===== config.mk =====
export PLATFORM = asap7
export DESIGN_NAME = memory_transaction_stage
export DESIGN_NICKNAME = d
export VERILOG_FILES = /design/src/rtl/memory_transaction_stage.sv
export SDC_FILE = /design/constraint.sdc
export NUM_CORES = 1
export LEC_CHECK = 0
export ABC_AREA = 1
export BUFFER_PORTS_ARGS = -buffer_cell BUFx2_ASAP7_75t_R
export CAP_MARGIN = 20
export CORE_MARGIN = 1
export CORE_UTILIZATION = 55
export CORNER = WC
export CTS_CLUSTER_SIZE = 30
export DETAILED_ROUTE_END_ITERATION = 10
export PLACE_DENSITY_LB_ADDON = 0.2
export SYNTH_ARGS = -nofsm -noshare
export SYNTH_HDL_FRONTEND = slang
export SYNTH_SLANG_ARGS = --single-unit

===== constraint.sdc =====
# times in ps, capacitances in fF
create_clock -name clk -period 1758 [get_ports clk]
set_input_delay 0 -clock clk [delete_from_list [all_inputs] [get_ports clk]]
set_output_delay 0 -clock clk [all_outputs]
set_load 0.5 [all_outputs]

===== src/rtl/memory_transaction_stage.sv =====
// Memory transaction stage of the rv32i pipeline: takes the execute closure,
// performs at most one data-memory access on a valid/ready request bus with a
// separate response channel, and produces the writeback closure.

package memory_transaction_stage_pkg;

   typedef enum logic [1:0] {
      REG_WRITE_FROM_COMPUTE   = 2'd0,
      REG_WRITE_FROM_MEMORY    = 2'd1,
      REG_WRITE_FROM_PC_PLUS_4 = 2'd2,
      REG_WRITE_FROM_IMMEDIATE = 2'd3
   } reg_write_source_t;

   typedef struct packed {
      logic              enable;
      logic [4:0]        which_register;
      reg_write_source_t source;
   } compute_reg_control_t;

endpackage

module memory_transaction_stage
   import memory_transaction_stage_pkg::*;
#(
   parameter int XLEN = 32
) (
   input  logic                 clk,
   input  logic                 reset,
   input  logic                 in_valid,
   output logic                 in_ready,
   input  compute_reg_control_t in_register_control,
   input  logic [XLEN-1:0]      in_compute_result,
   input  logic                 in_mem_enable,
   input  logic                 in_mem_write,
   input  logic [1:0]           in_mem_size,
   input  logic                 in_mem_unsigned,
   input  logic [XLEN-1:0]      in_mem_addr,
   input  logic [XLEN-1:0]      in_mem_w_data,
   output logic                 mem_req_valid,
   input  logic                 mem_req_ready,
   output logic                 mem_req_write,
   output logic [XLEN-1:0]      mem_req_addr,
   output logic [XLEN-1:0]      mem_req_w_data,
   output logic [3:0]           mem_req_byte_en,
   input  logic                 mem_resp_valid,
   input  logic [XLEN-1:0]      mem_resp_data,
   output logic                 stage_5_writeback_closure_valid,
   output compute_reg_control_t stage_5_writeback_register_control,
   output logic [XLEN-1:0]      stage_5_writeback_compute_result,
   output logic [XLEN-1:0]      stage_5_writeback_memory_r_data,
   output logic                 misalign_fault
);

   typedef enum logic [1:0] {
      IDLE = 2'd0,
      REQ  = 2'd1,
      RESP = 2'd2
   } state_t;

   state_t               state_q, state_d;
   logic                 req_write_q, req_write_d;
   logic [XLEN-1:0]      req_addr_q, req_addr_d;
   logic [XLEN-1:0]      req_w_data_q, req_w_data_d;
   logic [3:0]           req_byte_en_q, req_byte_en_d;
   logic [1:0]           ld_size_q, ld_size_d;
   logic                 ld_unsigned_q, ld_unsigned_d;
   logic [1:0]           ld_offset_q, ld_offset_d;
   compute_reg_control_t pend_ctrl_q, pend_ctrl_d;
   logic [XLEN-1:0]      pend_result_q, pend_result_d;
   logic                 out_valid_q, out_valid_d;
   compute_reg_control_t out_ctrl_q, out_ctrl_d;
   logic [XLEN-1:0]      out_result_q, out_result_d;
   logic [XLEN-1:0]      out_r_data_q, out_r_data_d;
   logic                 fault_q, fault_d;

   logic                 misaligned;
   logic [XLEN-1:0]      lane_w_data;
   logic [3:0]           lane_byte_en;
   logic [XLEN-1:0]      load_shifted;
   logic [XLEN-1:0]      load_ext;

   // Size 3 is treated as a word access, so it shares the word alignment rule.
   always_comb begin
      misaligned = 1'b0;
      case (in_mem_size)
         2'd0:    misaligned = 1'b0;
         2'd1:    misaligned = in_mem_addr[0];
         default: misaligned = (in_mem_addr[1:0] != 2'b00);
      endcase
   end

   // Replicate store data across the lanes and enable only the lanes being written.
   always_comb begin
      lane_w_data  = in_mem_w_data;
      lane_byte_en = 4'b1111;
      case (in_mem_size)
         2'd0: begin
            lane_w_data  = {4{in_mem_w_data[7:0]}};
            lane_byte_en = 4'b0001 << in_mem_addr[1:0];
         end
         2'd1: begin
            lane_w_data  = {2{in_mem_w_data[15:0]}};
            lane_byte_en = 4'b0011 << {in_mem_addr[1], 1'b0};
         end
         default: begin
            lane_w_data  = in_mem_w_data;
            lane_byte_en = 4'b1111;
         end
      endcase
   end

   // Bring the addressed bytes of the raw load word down to bit 0 and extend them.
   always_comb begin
      load_shifted = mem_resp_data >> {ld_offset_q, 3'b000};
      load_ext     = load_shifted;
      case (ld_size_q)
         2'd0:    load_ext = {{(XLEN-8){load_shifted[7] & ~ld_unsigned_q}}, load_shifted[7:0]};
         2'd1:    load_ext = {{(XLEN-16){load_shifted[15] & ~ld_unsigned_q}}, load_shifted[15:0]};
         default: load_ext = load_shifted;
      endcase
   end

   // Next-state logic: accept closures in IDLE, run the bus handshake, and emit
   // exactly one writeback closure per accepted input.
   always_comb begin
      state_d       = state_q;
      req_write_d   = req_write_q;
      req_addr_d    = req_addr_q;
      req_w_data_d  = req_w_data_q;
      req_byte_en_d = req_byte_en_q;
      ld_size_d     = ld_size_q;
      ld_unsigned_d = ld_unsigned_q;
      ld_offset_d   = ld_offset_q;
      pend_ctrl_d   = pend_ctrl_q;
      pend_result_d = pend_result_q;
      out_valid_d   = 1'b0;
      out_ctrl_d    = out_ctrl_q;
      out_result_d  = out_result_q;
      out_r_data_d  = out_r_data_q;
      fault_d       = 1'b0;

      case (state_q)
         IDLE: begin
            if (in_valid) begin
               if (!in_mem_enable) begin
                  out_valid_d  = 1'b1;
                  out_ctrl_d   = in_register_control;
                  out_result_d = in_compute_result;
                  out_r_data_d = '0;
               end else if (misaligned) begin
                  out_valid_d       = 1'b1;
                  out_ctrl_d        = in_register_control;
                  out_ctrl_d.enable = 1'b0;
                  out_result_d      = in_compute_result;
                  out_r_data_d      = '0;
                  fault_d           = 1'b1;
               end else begin
                  pend_ctrl_d   = in_register_control;
                  pend_result_d = in_compute_result;
                  req_write_d   = in_mem_write;
                  req_addr_d    = {in_mem_addr[XLEN-1:2], 2'b00};
                  req_w_data_d  = in_mem_write ? lane_w_data : '0;
                  req_byte_en_d = in_mem_write ? lane_byte_en : 4'b1111;
                  ld_size_d     = in_mem_size;
                  ld_unsigned_d = in_mem_unsigned;
                  ld_offset_d   = in_mem_addr[1:0];
                  state_d       = REQ;
               end
            end
         end
         REQ: begin
            if (mem_req_ready) begin
               if (req_write_q) begin
                  out_valid_d  = 1'b1;
                  out_ctrl_d   = pend_ctrl_q;
                  out_result_d = pend_result_q;
                  out_r_data_d = '0;
                  state_d      = IDLE;
               end else begin
                  state_d = RESP;
               end
            end
         end
         RESP: begin
            if (mem_resp_valid) begin
               out_valid_d  = 1'b1;
               out_ctrl_d   = pend_ctrl_q;
               out_result_d = pend_result_q;
               out_r_data_d = load_ext;
               state_d      = IDLE;
            end
         end
         default: state_d = IDLE;
      endcase
   end

   // State and closure registers; reset abandons any transaction in flight.
   always_ff @(posedge clk or posedge reset) begin
      if (reset) begin
         state_q       <= IDLE;
         req_write_q   <= 1'b0;
         req_addr_q    <= '0;
         req_w_data_q  <= '0;
         req_byte_en_q <= 4'b0000;
         ld_size_q     <= 2'd0;
         ld_unsigned_q <= 1'b0;
         ld_offset_q   <= 2'd0;
         pend_ctrl_q   <= '0;
         pend_result_q <= '0;
         out_valid_q   <= 1'b0;
         out_ctrl_q    <= '0;
         out_result_q  <= '0;
         out_r_data_q  <= '0;
         fault_q       <= 1'b0;
      end else begin
         state_q       <= state_d;
         req_write_q   <= req_write_d;
         req_addr_q    <= req_addr_d;
         req_w_data_q  <= req_w_data_d;
         req_byte_en_q <= req_byte_en_d;
         ld_size_q     <= ld_size_d;
         ld_unsigned_q <= ld_unsigned_d;
         ld_offset_q   <= ld_offset_d;
         pend_ctrl_q   <= pend_ctrl_d;
         pend_result_q <= pend_result_d;
         out_valid_q   <= out_valid_d;
         out_ctrl_q    <= out_ctrl_d;
         out_result_q  <= out_result_d;
         out_r_data_q  <= out_r_data_d;
         fault_q       <= fault_d;
      end
   end

   // in_ready is also held low while reset is asserted so every output reads 0.
   assign in_ready                           = (state_q == IDLE) && !reset;
   assign mem_req_valid                      = (state_q == REQ);
   assign mem_req_write                      = req_write_q;
   assign mem_req_addr                       = req_addr_q;
   assign mem_req_w_data                     = req_w_data_q;
   assign mem_req_byte_en                    = req_byte_en_q;
   assign stage_5_writeback_closure_valid    = out_valid_q;
   assign stage_5_writeback_register_control = out_ctrl_q;
   assign stage_5_writeback_compute_result   = out_result_q;
   assign stage_5_writeback_memory_r_data    = out_r_data_q;
   assign misalign_fault                     = fault_q;

endmodule

===== asap7_excerpts/config.mk =====
# Excerpt of asap7/config.mk
# The design's config.mk overrides what is set with ?=.
export DONT_USE_CELLS          = *x1p*_ASAP7* *xp*_ASAP7*
export DONT_USE_CELLS          += SDF* ICG*
export PLACE_DENSITY ?= 0.60
export MIN_ROUTING_LAYER       ?= M2
export MIN_CLK_ROUTING_LAYER   ?= M4
export MAX_ROUTING_LAYER       ?= M7

===== asap7_excerpts/tech.lef =====
# Excerpt of asap7/lef/asap7_tech_1x_201209.lef
LAYER M1
  TYPE ROUTING ;
  DIRECTION VERTICAL ;
  PITCH 0.036 ;
  WIDTH 0.018 ;
END M1
LAYER M2
  TYPE ROUTING ;
  DIRECTION HORIZONTAL ;
  WIDTH 0.018 ;
  PITCH 0.045 0.036 ;
END M2
LAYER M3
  TYPE ROUTING ;
  DIRECTION VERTICAL ;
  PITCH 0.036 ;
  WIDTH 0.018 ;
END M3
LAYER M4
  TYPE ROUTING ;
  DIRECTION HORIZONTAL ;
  PITCH 0.048 ;
  WIDTH 0.024 ;
END M4
LAYER M5
  TYPE ROUTING ;
  DIRECTION VERTICAL ;
  PITCH 0.048 ;
  WIDTH 0.024 ;
END M5
LAYER M6
  TYPE ROUTING ;
  DIRECTION HORIZONTAL ;
  PITCH 0.064 ;
  WIDTH 0.032 ;
END M6
LAYER M7
  TYPE ROUTING ;
  DIRECTION VERTICAL ;
  PITCH 0.064 ;
  WIDTH 0.032 ;
  TYPE ROUTING ;
  DIRECTION VERTICAL ;
END M7
# Excerpt of asap7/lef/asap7sc7p5t_28_R_1x_220121a.lef
SITE asap7sc7p5t
  CLASS CORE ;
  SIZE 0.054 BY 0.270 ;
END asap7sc7p5t

===== asap7_excerpts/setRC.tcl =====
# Excerpt of asap7/setRC.tcl
# Resistance in kohm and capacitance in fF, per um of wire. Final timing uses extracted values instead.
set_layer_rc -layer M2 -resistance 4.62311E-02 -capacitance 1.84542E-01
set_layer_rc -layer M3 -resistance 3.63251E-02 -capacitance 1.53955E-01
set_layer_rc -layer M4 -resistance 2.03083E-02 -capacitance 1.89434E-01
set_layer_rc -layer M5 -resistance 1.93005E-02 -capacitance 1.71593E-01
set_layer_rc -layer M6 -resistance 1.18619E-02 -capacitance 1.76146E-01
set_layer_rc -layer M7 -resistance 1.25311E-02 -capacitance 1.47030E-01
set_wire_rc -signal -resistance 3.23151E-02 -capacitance 1.73323E-01
set_wire_rc -clock -resistance 5.13971E-02 -capacitance 1.44549E-01

===== asap7_excerpts/cells.lib =====
/* Parts of the Liberty data used for synthesis and timing (excerpt, values as in the source). It
   holds, for a selection of cell families, the type with the most total area after synthesis (run
   1). It also covers part of the worst setup path after layout (run 1). Delay tables are given for
   some arcs of that path, cut to the rows and columns near its slews and loads. Units and nominal
   conditions, the same in each file, are given once. Other cells, attributes and tables are
   omitted. */
/* asap7/lib/NLDM/asap7sc7p5t_INVBUF_RVT_SS_nldm_220122.lib.gz */
library (asap7sc7p5t_INVBUF_RVT_SS_nldm_211120) {
  delay_model : table_lookup;
  capacitive_load_unit (1,ff);
  leakage_power_unit : "1pW";
  time_unit : "1ps";
  voltage_unit : "1V";
  nom_temperature : 100;
  nom_voltage : 0.63;
  operating_conditions (PVT_0P63V_100C) {
    process : 1;
    temperature : 100;
    voltage : 0.63;
  }
  lu_table_template (delay_template_7x7_x1) {
    variable_1 : input_net_transition;
    variable_2 : total_output_net_capacitance;
  }
  cell (BUFx6f_ASAP7_75t_R) {
    area : 0.1458;
    pin (Y) {
      direction : output;
      function : "A";
      max_capacitance : 184.32;
      timing () {
        related_pin : "A";
        timing_sense : positive_unate;
        timing_type : combinational;
        cell_rise (delay_template_7x7_x1) {
          index_1 ("80, 160, 320");
          index_2 ("23.04, 46.08, 92.16, 184.32");
          values ( \
            "65.4894, 90.5078, 140.126, 239.295", \
            "79.146, 104.113, 153.693, 252.871", \
            "97.9026, 122.668, 172.183, 271.924" \
          );
        }
      }
    }
    pin (A) {
      direction : input;
      capacitance : 1.11924;
    }
  }
}
/* asap7/lib/NLDM/asap7sc7p5t_OA_RVT_SS_nldm_211120.lib.gz */
library (asap7sc7p5t_OA_RVT_SS_nldm_211120) {
  cell (OAI21x1_ASAP7_75t_R) {
    area : 0.11664;
    leakage_power () {
      value : 1909.21;
    }
    pin (Y) {
      direction : output;
      function : "(!A1 * !A2) + (!B)";
      max_capacitance : 46.08;
    }
    pin (A1) {
      direction : input;
      capacitance : 1.02824;
    }
    pin (A2) {
      direction : input;
      capacitance : 0.874367;
    }
    pin (B) {
      direction : input;
      capacitance : 1.16756;
    }
  }
}
/* asap7/lib/NLDM/asap7sc7p5t_SEQ_RVT_SS_nldm_220123.lib */
library (asap7sc7p5t_SEQ_RVT_SS_nldm_220123) {
  cell (DFFASRHQNx1_ASAP7_75t_R) {
    area : 0.37908;
    leakage_power () {
      value : 4004.39;
    }
    pin (QN) {
      direction : output;
      function : "IQN";
      max_capacitance : 46.08;
    }
    pin (CLK) {
      direction : input;
      capacitance : 0.433982;
    }
    pin (D) {
      direction : input;
      capacitance : 0.527811;
    }
    pin (RESETN) {
      direction : input;
      capacitance : 0.704025;
    }
    pin (SETN) {
      direction : input;
      capacitance : 1.02641;
    }
    ff (IQN,IQNN) {
      clear : "!SETN";
      clocked_on : "CLK";
      next_state : "!D";
      preset : "!RESETN";
    }
  }
}
/* asap7/lib/NLDM/asap7sc7p5t_SIMPLE_RVT_SS_nldm_211120.lib.gz */
library (asap7sc7p5t_SIMPLE_RVT_SS_nldm_211120) {
  lu_table_template (delay_template_7x7_x1) {
    variable_1 : input_net_transition;
    variable_2 : total_output_net_capacitance;
  }
  cell (NAND2x1_ASAP7_75t_R) {
    area : 0.08748;
    pin (Y) {
      direction : output;
      function : "(!A) + (!B)";
      max_capacitance : 46.08;
      timing () {
        related_pin : "B";
        timing_sense : negative_unate;
        timing_type : combinational;
        cell_fall (delay_template_7x7_x1) {
          index_1 ("40, 80, 160");
          index_2 ("2.88, 5.76");
          values ( \
            "30.5918, 43.5317", \
            "40.4363, 56.6554", \
            "53.0942, 75.6394" \
          );
        }
      }
    }
    pin (A) {
      direction : input;
      capacitance : 0.924899;
    }
    pin (B) {
      direction : input;
      capacitance : 0.924444;
    }
  }
  cell (NOR2x1_ASAP7_75t_R) {
    area : 0.08748;
    leakage_power () {
      value : 1352.53;
    }
    pin (Y) {
      direction : output;
      function : "(!A * !B)";
      max_capacitance : 46.08;
    }
    pin (A) {
      direction : input;
      capacitance : 0.940205;
    }
    pin (B) {
      direction : input;
      capacitance : 0.955654;
    }
  }
  cell (NOR2x2_ASAP7_75t_R) {
    area : 0.1458;
    pin (Y) {
      direction : output;
      function : "(!A * !B)";
      max_capacitance : 92.16;
      timing () {
        related_pin : "B";
        timing_sense : negative_unate;
        timing_type : combinational;
        cell_rise (delay_template_7x7_x1) {
          index_1 ("20, 40, 80");
          index_2 ("5.76, 11.52, 23.04");
          values ( \
            "30.8185, 49.2726, 85.8668", \
            "37.1449, 55.6709, 92.3044", \
            "47.7069, 68.4338, 105.231" \
          );
        }
      }
    }
    pin (A) {
      direction : input;
      capacitance : 1.81013;
    }
    pin (B) {
      direction : input;
      capacitance : 1.92722;
    }
  }
  cell (OR3x1_ASAP7_75t_R) {
    area : 0.08748;
    pin (Y) {
      direction : output;
      function : "(A) + (B) + (C)";
      max_capacitance : 46.08;
      timing () {
        related_pin : "A";
        timing_sense : positive_unate;
        timing_type : combinational;
        cell_fall (delay_template_7x7_x1) {
          index_1 ("20, 40, 80, 160");
          index_2 ("0.72, 1.44, 2.88, 5.76");
          values ( \
            "43.2267, 48.7517, 57.772, 73.2835", \
            "48.7704, 54.2611, 63.2867, 78.7947", \
            "58.1873, 64.1409, 73.3708, 89.0467", \
            "71.2779, 77.2032, 86.6937, 102.781" \
          );
        }
      }
    }
    pin (A) {
      direction : input;
      capacitance : 0.549179;
    }
    pin (B) {
      direction : input;
      capacitance : 0.510903;
    }
    pin (C) {
      direction : input;
      capacitance : 0.511424;
    }
  }
}

# Cells and area after synthesis (run 1), for the excerpt's cell types
# synth_cell_usage
cell_type,n,area_um2
DFFASRHQNx1,188,71.267
OAI21x1,158,18.429
NOR2x1,168,14.697
NAND2x1,48,4.199
BUFx6f,8,1.166
OR3x1,9,0.787
NOR2x2,3,0.437
other types (21),496,37.689
total,1078,148.672

# Slew, load and delay along the final worst setup path (run 1)
# With extracted wires. A load is pins plus wire; the timer also models wire resistance, so a delay can differ from the table's value at that load.
# layout_path_start
path_type,register to register
launch_clk_at_ps,125.2
# layout_path_arcs
cell_type,arc,edges,wire_delay_in_ps,in_slew_ps,fanout,output_load_fF,cell_delay_ps,t_out_ps
DFFASRHQNx1,CLK -> QN,rise -> rise,0.0,26.7,5,4.64,118.3,243.5
NAND2x1,B -> Y,rise -> fall,0.4,89.1,5,4.69,52.3,296.2
OR3x1,A -> Y,fall -> fall,0.6,66.9,2,2.74,69.1,365.8
NOR2x2,B -> Y,fall -> rise,0.2,40.4,19,20.45,82.0,448.0
BUFx5,A -> Y,rise -> rise,4.4,160.2,70,71.61,126.8,579.2
BUFx6f,A -> Y,rise -> rise,27.9,255.3,90,79.54,122.9,730.0
NOR2x1,B -> Y,rise -> fall,54.7,274.8,1,1.56,63.5,848.2
AO21x1,B -> Y,fall -> fall,0.3,68.9,1,1.34,48.6,897.1
BUFx2,A -> Y,fall -> fall,0.2,26.9,1,0.65,32.8,930.1
# layout_capture
arrival_ps,930.2
t_required_ps,1877.5
setup_slack_ps,947.3

==> results by group, run 1 <==
Outcome
  – Status: complete, but fails checks
  – Failing checks: slew limit

Layout
  – Final std cells w/o fill: 2231
  – Fin nets: 2245
  – Final instance area: approximately 230 um^2
  – Area growth syn-to-layout: 51.8%
  – Ant. Diodes: 0
  – Ratio of cells with drive above 1 in the final layout: 45.9%
  – Fillers: 935

Global routing
  – Gr ovfl total: 0
  – Grt M2 use: 29.3%
  – M4 GRT Util: 4.27%
  – GRT Overall Usage: 13.6%
  – GRT M3 Usage: 29.3%
  – Global-route wire length before repair: 6100 um
  – Top Usage Layer GRT: M2
  – Largest net degree at the start of global routing: 91
  – Vias in the first global route: 12200

Flow run
  – Max_cap viols: 0

Clocking
  – CTS tree: done
  – Post-CTS Setup Bufs: 0
  – Hold_buf cts: around 330
  – Worst skew pair latency: 128 ps
  – Post_cts resized: 0
  – CTS Sinks: 188
  – H-tree levels: 4
  – Clock Tree Buf Depth: 2
  – Clock-pin slew on the worst setup and hold paths: 31 ps
  – Root buf cell: BUFx4
  – Number of CTS-inserted buffers: 17

Setup path
  – CP peak stage delay: 127 ps
  – CP Class: flip-flop to flip-flop
  – Reg2reg setup slack: 947 ps
  – CP endpoint: mem_req_addr[4]
  – Startpoint Class: flip-flop
  – Critical path origin: state_q[0]
  – WP buf/inv: 3
  – CP max stage cell: BUFx5
  – Critical Path, Cell by Cell: NAND2x1, OR3x1, NOR2x2, BUFx5, BUFx6f, NOR2x1, AO21x1, BUFx2
  – Critical path required time: around 1900 ps
  – Critical Path Sink Type: flip-flop
  – CP Data Arrival Time: around 930 ps
  – RR Startpoint: state_q[0]
  – Reg2Reg Capture Point: mem_req_addr[4]
  – Crit-path max FO: 90
  – R2r worst-path depth: 8
  – Crit. path cell count: 8
  – CP top delay family: buffers and inverters

STA
  – Slew @ Worst Pin: around 330 ps
  – Clock skew: between 10 and 15 ps
  – Final hold violations: 0
  – Max Slew Vio Count: 27
  – Hold WS: 1.09 ps
  – Setup violators final: 0
  – Crit share post-route: between 40 and 50%
  – Max Clk Rate: 1230 MHz
  – Max_slew headroom: -2.52%
  – RSZ-0062 raised after global routing: false
  – Setup TNS: 0 ps
  – Minimum clock period: slightly above 800 ps

Pwr
  – Leak: 2260 nW
  – Total power: 0.000383 W
  – VDD IR max: 1.06 mV
  – Cell Pwr Density: around 1700 nW/um^2

Detailed routing
  – WL/cell: 2.06 um
  – DR pass1 iterations: 5
  – Drt total wl: 4600 um
  – # DRC: 0
  – Via-to-Cell Ratio: 6.56
  – Drt first-iter violations: approximately 300
  – Detail Route Antenna Nets: 0
  – Vias: ~15000

Die
  – Initial core utilization: 56.1%
  – Die Wd: 18.4 um
  – I/O pin cnt: 291
  – Site row count: 60
  – Die height: approximately 18 um
  – Core Area: 265 um^2
  – Die area: 340 um^2

Synth
  – Cell area after technology mapping: 149 um^2
  – Ys Warns: 1
  – Netlist cell types: 28
  – Synth Instances: 1078
  – Post-synth top area cell: DFFASRHQNx1
  – Yosys top cell area share: 47.9%
  – Seq/Total Area, Yosys: 47.9%
  – Area contributors post-synth: DFFASRHQNx1 48%, OAI21x1 12%, NOR2x1 9.9%
  – Yosys reg bits: 188
  – Syn_area_per_cell: approximately 0.14 um^2

Min path
  – Hold Path Class: input port to flip-flop

Place
  – DP Wirelength: 2330 um
  – Dpl cells: 1616
  – RD Place Congestion: 0.569
  – Post-place instance area: 176 um^2
  – IO buf count: 288
## state kept, by name, indices dropped and copies added (netlist names), 2 cells and up
register and cells:
pend_ctrl_q 8, mem_req_w_data 32, ld_offset_q 2, pend_result_q 32
state_q 2, ld_size_q 2, mem_req_byte_en 4, stage_5_writeback_compute_result 32
stage_5_writeback_register_control 8, stage_5_writeback_memory_r_data 32, mem_req_addr 30
## stage by stage
stage	utilization, %	worst slack (ps)
after floorplan	-	852
after global placement	66.5	1052
after detailed placement	66.5	1032
after CTS	78.2	1001
after global routing	85.1	954
final	85.1	947
## layout by cell type, fill, tap and decap left out
master | synthesis | routed
AND2x2 | 10 | 10
AND3x1 | 6 | 6
AND4x1 | 1 | 1
AO21x1 | 145 | 145
AOI21x1 | 20 | 20
BUFx10 | 0 | 16
BUFx2 | 36 | 877
BUFx3 | 18 | 3
BUFx4 | 1 | 1
BUFx5 | 0 | 4
BUFx6f | 8 | 1
CKINVDCx10 | 0 | 2
CKINVDCx5p33 | 0 | 3
CKINVDCx6p67 | 0 | 2
CKINVDCx8 | 0 | 2
DFFASRHQNx1 | 188 | 188
INVx1 | 184 | 183
INVx2 | 3 | 2
INVx3 | 1 | 2
INVx4 | 1 | 5
INVx5 | 0 | 2
NAND2x1 | 48 | 48
NAND2x2 | 1 | 1
NAND3x1 | 2 | 2
NOR2x1 | 168 | 168
NOR2x2 | 3 | 3
OA211x2 | 10 | 10
OA21x2 | 22 | 22
OAI21x1 | 158 | 158
OAI22x1 | 24 | 24
OR2x2 | 1 | 1
OR3x1 | 9 | 9
TIEHIx1 | 1 | 188
TIELOx1 | 1 | 2
## synth_stat cells
master         n
AND2x2        10
AND3x1         6
AND4x1         1
AO21x1       145
AOI21x1       20
BUFx2         36
BUFx3         18
BUFx4          1
BUFx4f         8
BUFx6f         8
DFFASRHQNx1  188
INVx1        184
INVx2          3
INVx3          1
INVx4          1
NAND2x1       48
NAND2x2        1
NAND3x1        2
NOR2x1       168
NOR2x2         3
OA211x2       10
OA21x2        22
OAI21x1      158
OAI22x1       24
OR2x2          1
OR3x1          9
TIEHIx1        1
TIELOx1        1
## worst min-delay path by stage
stage	from	to	slack [ps]	depth (start not counted)
floorplan	in_mem_w_data[0]	mem_req_w_data[0]	8	2
global placement	in_mem_addr[28]	mem_req_addr[28]	36	2
detailed placement	in_mem_addr[7]	mem_req_addr[7]	36	2
CTS	in_mem_w_data[8]	mem_req_w_data[8]	-75	4
global route	in_register_control[6]	stage_5_writeback_register_control[6]	0.2	7
finish	in_compute_result[25]	stage_5_writeback_compute_result[25]	1	7
## routing by layer
layer	wire, um	up-vias
M2	1310	7631
M7	0	-
M6	0	0
M5	215	0
M3	2470	1521
M4	598	219
M1	-	5266
## logic make-up after synthesis
family          after synthesis  synth area share, %
compound gates              379                 27.1
buf+inv                     260                 9.94
flops                       188                 47.9
other cells                   2               0.0588
simple gates                249                 14.9
## worst min-delay path, stage by stage
cell,delay (ps)
BUFx2,23
BUFx2,26
BUFx2,27
BUFx2,29
NOR2x1,15
AO21x1,23
OAI21x1,13
## power by group
part / total [W] / internal (W) / switching, W
combinational: 0.000170 / 0.0000834 / 0.0000843
clock: 0.0000802 / 0.0000365 / 0.0000435
sequential: 0.000134 / 0.000117 / 0.0000161
total: 0.000383 / 0.000237 / 0.000144
## final cells by class
cell class	count	area, um^2	share of cell area, %
Timing Repair Buffer	885	64.8	28.7
Tap cell	120	3.50	1.55
Multi-Input combinational cell	628	62.5	27.7
Inverter	189	8.46	3.75
Clock buffer	17	3.37	1.49
Clock inverter	14	3.46	1.53
Tie cell	190	8.31	3.68
Sequential cell	188	71.3	31.6
Power figures use the tool's default switching activity.
==> run 2: changes to the inputs <==
- CORE_UTILIZATION: 55 -> 50
- clock period: 1758 -> 670 ps (I/O delays scaled with it)
==> results by group, run 2 (synthesized netlist as in run 1, its figures left out) <==
Die
  – Site row count: 63 (was 60)
  – Die Wd: 19.2 um (was 18.4 um)
  – Core Area: 292 um^2 (was 265 um^2)
  – Initial core utilization: 50.9% (was 56.1%)
  – Die height: 19.2 um (was 18.4 um)
  – I/O pin cnt: 291 (unchanged)
  – Die area: 370 um^2 (was 340 um^2)

Clocking
  – Clock Tree Buf Depth: 2 (unchanged)
  – Root buf cell: BUFx4 (unchanged)
  – Number of CTS-inserted buffers: 17 (unchanged)
  – Worst skew pair latency: 129 ps (was 128 ps)
  – Clock-pin slew on the worst setup and hold paths: 30 ps (was 31 ps)
  – H-tree levels: 4 (unchanged)
  – CTS tree: done (unchanged)
  – Post-CTS Setup Bufs: 0 (unchanged)
  – CTS Sinks: 188 (unchanged)

Layout
  – Commonest cells after routing, fill and taps aside: 906 x BUFx2, 188 x DFFASRHQNx1, 188 x TIEHIx1 (was 877 x BUFx2, 188 x DFFASRHQNx1, 188 x TIEHIx1)
  – Ant. Diodes: 0 (unchanged)
  – Fillers: 1228 (was 935)
  – Ratio of cells with drive above 1 in the final layout: 46.8% (was 45.9%)
  – Commonest non-fill, non-tap cell in the layout: BUFx2 (unchanged)
  – Fin nets: 2279 (was 2245)
  – Fin util: 78.1% (was 85.1%)
  – Area growth syn-to-layout: 53.5% (was 51.8%)

Detailed routing
  – Via-to-Cell Ratio: 6.34 (was 6.56)
  – Detail Route Antenna Nets: 0 (unchanged)
  – WL/cell: 1.91 um (was 2.06 um)
  – M3 Wirelength: 2270 um (was 2470 um)
  – Vias: 14400 (was 14600)
  – Length of routed M4 wiring: 559 um (was 598 um)
  – Drt total wl: 4330 um (was 4600 um)
  – WL M2: 1310 um (about the same)
  – Drt first-iter violations: 344 (was 304)
  – # DRC: 0 (unchanged)
  – DR pass1 iterations: 6 (was 5)

Outcome
  – Status: finished clean (was complete, but fails checks)

Setup path
  – CP max stage cell: DFFASRHQNx1 (was BUFx5)
  – WP buf/inv: 2 (was 3)
  – Critical path required time: 764 ps (was 1877 ps)
  – Critical Path Sink Type: flip-flop (unchanged)
  – Startpoint Class: flip-flop (unchanged)
  – Reg2reg setup slack: 74 ps (was 947 ps)
  – Crit-path max FO: 24 (was 90)
  – Critical Path, Cell by Cell: INVx3, NOR2x1, BUFx2, NOR2x1, OAI21x1, AOI21x1, OAI21x1, NAND2x1 (was NAND2x1, OR3x1, NOR2x2, BUFx5, BUFx6f, NOR2x1, AO21x1, BUFx2)
  – CP peak stage delay: 150 ps (was 127 ps)
  – CP Class: flip-flop to flip-flop (unchanged)
  – CP Data Arrival Time: 690 ps (was 930 ps)
  – CP top delay family: compound AO/OA/AOI/OAI gates (was buffers and inverters)

Place
  – IO buf count: 288 (unchanged)
  – DP Wirelength: 2350 um (was 2330 um)
  – RD Place Congestion: 0.591 (was 0.569)

Global routing
  – Gr ovfl total: 0 (unchanged)
  – Largest net degree at the start of global routing: 104 (was 91)
  – Vias in the first global route: 12000 (was 12200)
  – GRT Overall Usage: 12.0% (was 13.6%)
  – Global-route wire length before repair: 5820 um (was 6100 um)

STA
  – Setup TNS: 0 ps (unchanged)
  – Max_slew headroom: 15.6% (was -2.52%)
  – Setup violators final: 0 (unchanged)
  – Clock skew: 9.68 ps (was 10.0 ps)
  – Final hold violations: 0 (unchanged)
  – RSZ-0062 raised after global routing: false (unchanged)
  – Max Clk Rate: 1680 MHz (was 1230 MHz)
  – Minimum clock period: 596 ps (was 811 ps)
  – Slew @ Worst Pin: 270 ps (was 328 ps)
  – Max Slew Vio Count: 0 (was 27)
  – Crit share post-route: 89.0% (was 46.1%)

Flow run
  – Max_cap viols: 0 (unchanged)

Pwr
  – VDD IR max: 3.05 mV (was 1.06 mV)
  – Cell Pwr Density: 4360 nW/um^2 (was 1700 nW/um^2)
  – Leak: 2290 nW (was 2260 nW)

Min path
  – Hold Path Class: input port to flip-flop (unchanged)
-- run 2: through the flow --
stage | hold slack, ps | instance area (um^2) | instances | setup WS [ps] | power, W
global placement | 36.1 | 177 | 1627 | 119 | 0.000685
global route | -0.613 | 228 | 2271 | 52.2 | 0.00103
floorplan | 8.03 | 157 | 1266 | 231 | 0.000597
detailed placement | 36.5 | 177 | 1627 | 108 | 0.000688
CTS | -77.0 | 208 | 1990 | 105 | 0.000944
finish | 4.17 | 228 | 2271 | 73.7 | 0.000995
-- run 2: worst paths after layout --
check / to / start / cells after the start
max: stage_5_writeback_memory_r_data[17] / ld_offset_q[0] / 8
min: stage_5_writeback_compute_result[30] / in_compute_result[30] / 7
max reg2reg: stage_5_writeback_memory_r_data[17] / ld_offset_q[0] / 8
min reg2reg: mem_req_w_data[9] / mem_req_w_data[9] / 1
max in group asynchronous: pend_result_q[27] / reset / 7
min in group asynchronous: stage_5_writeback_compute_result[13] / reset / 6
-- run 2: worst register-to-register path, stage by stage, from the launching register on --
cell and delay [ps]:
DFFASRHQNx1 150, INVx3 89, NOR2x1 34, BUFx2 36, NOR2x1 25, OAI21x1 25
AOI21x1 127, OAI21x1 48, NAND2x1 28
-- run 2: cell type report --
| type | instances | area [um^2] | share of cell area [%] |
|---|---|---|---|
| sequential | 188 | 71.3 | 31.2 |
| timing repair buffer | 919 | 67.5 | 29.6 |
| multi-input combinational | 628 | 62.5 | 27.4 |
| inverter | 189 | 8.49 | 3.72 |
| tie | 190 | 8.31 | 3.64 |
| tap | 126 | 3.67 | 1.61 |
| clock buffer | 17 | 3.37 | 1.48 |
| clock inverter | 14 | 3.02 | 1.32 |
-- run 2: metal layers --
layer	vias to the layer above	track usage, %	share of wire (%)
M1	5334	-	-
M2	7605	26.5	30
M3	1252	24.9	52
M4	206	4.23	13
M5	2	3.45	4.3
M6	0	0	0
M7	-	0	0
-- run 2: where the power goes --
group	internal (W)	switching, W
registers	0.000307	0.0000418
clock network	0.0000945	0.000111
logic	0.000221	0.000216
total	0.000623	0.000369
-- run 2: timing repair --
action / 4_1_cts / 5_1_grt
hold buffers: 332 / 281
gates resized for setup: 0 / 0
endpoints found under the hold margin: 287 / 232
setup endpoints to repair: 0 / 0
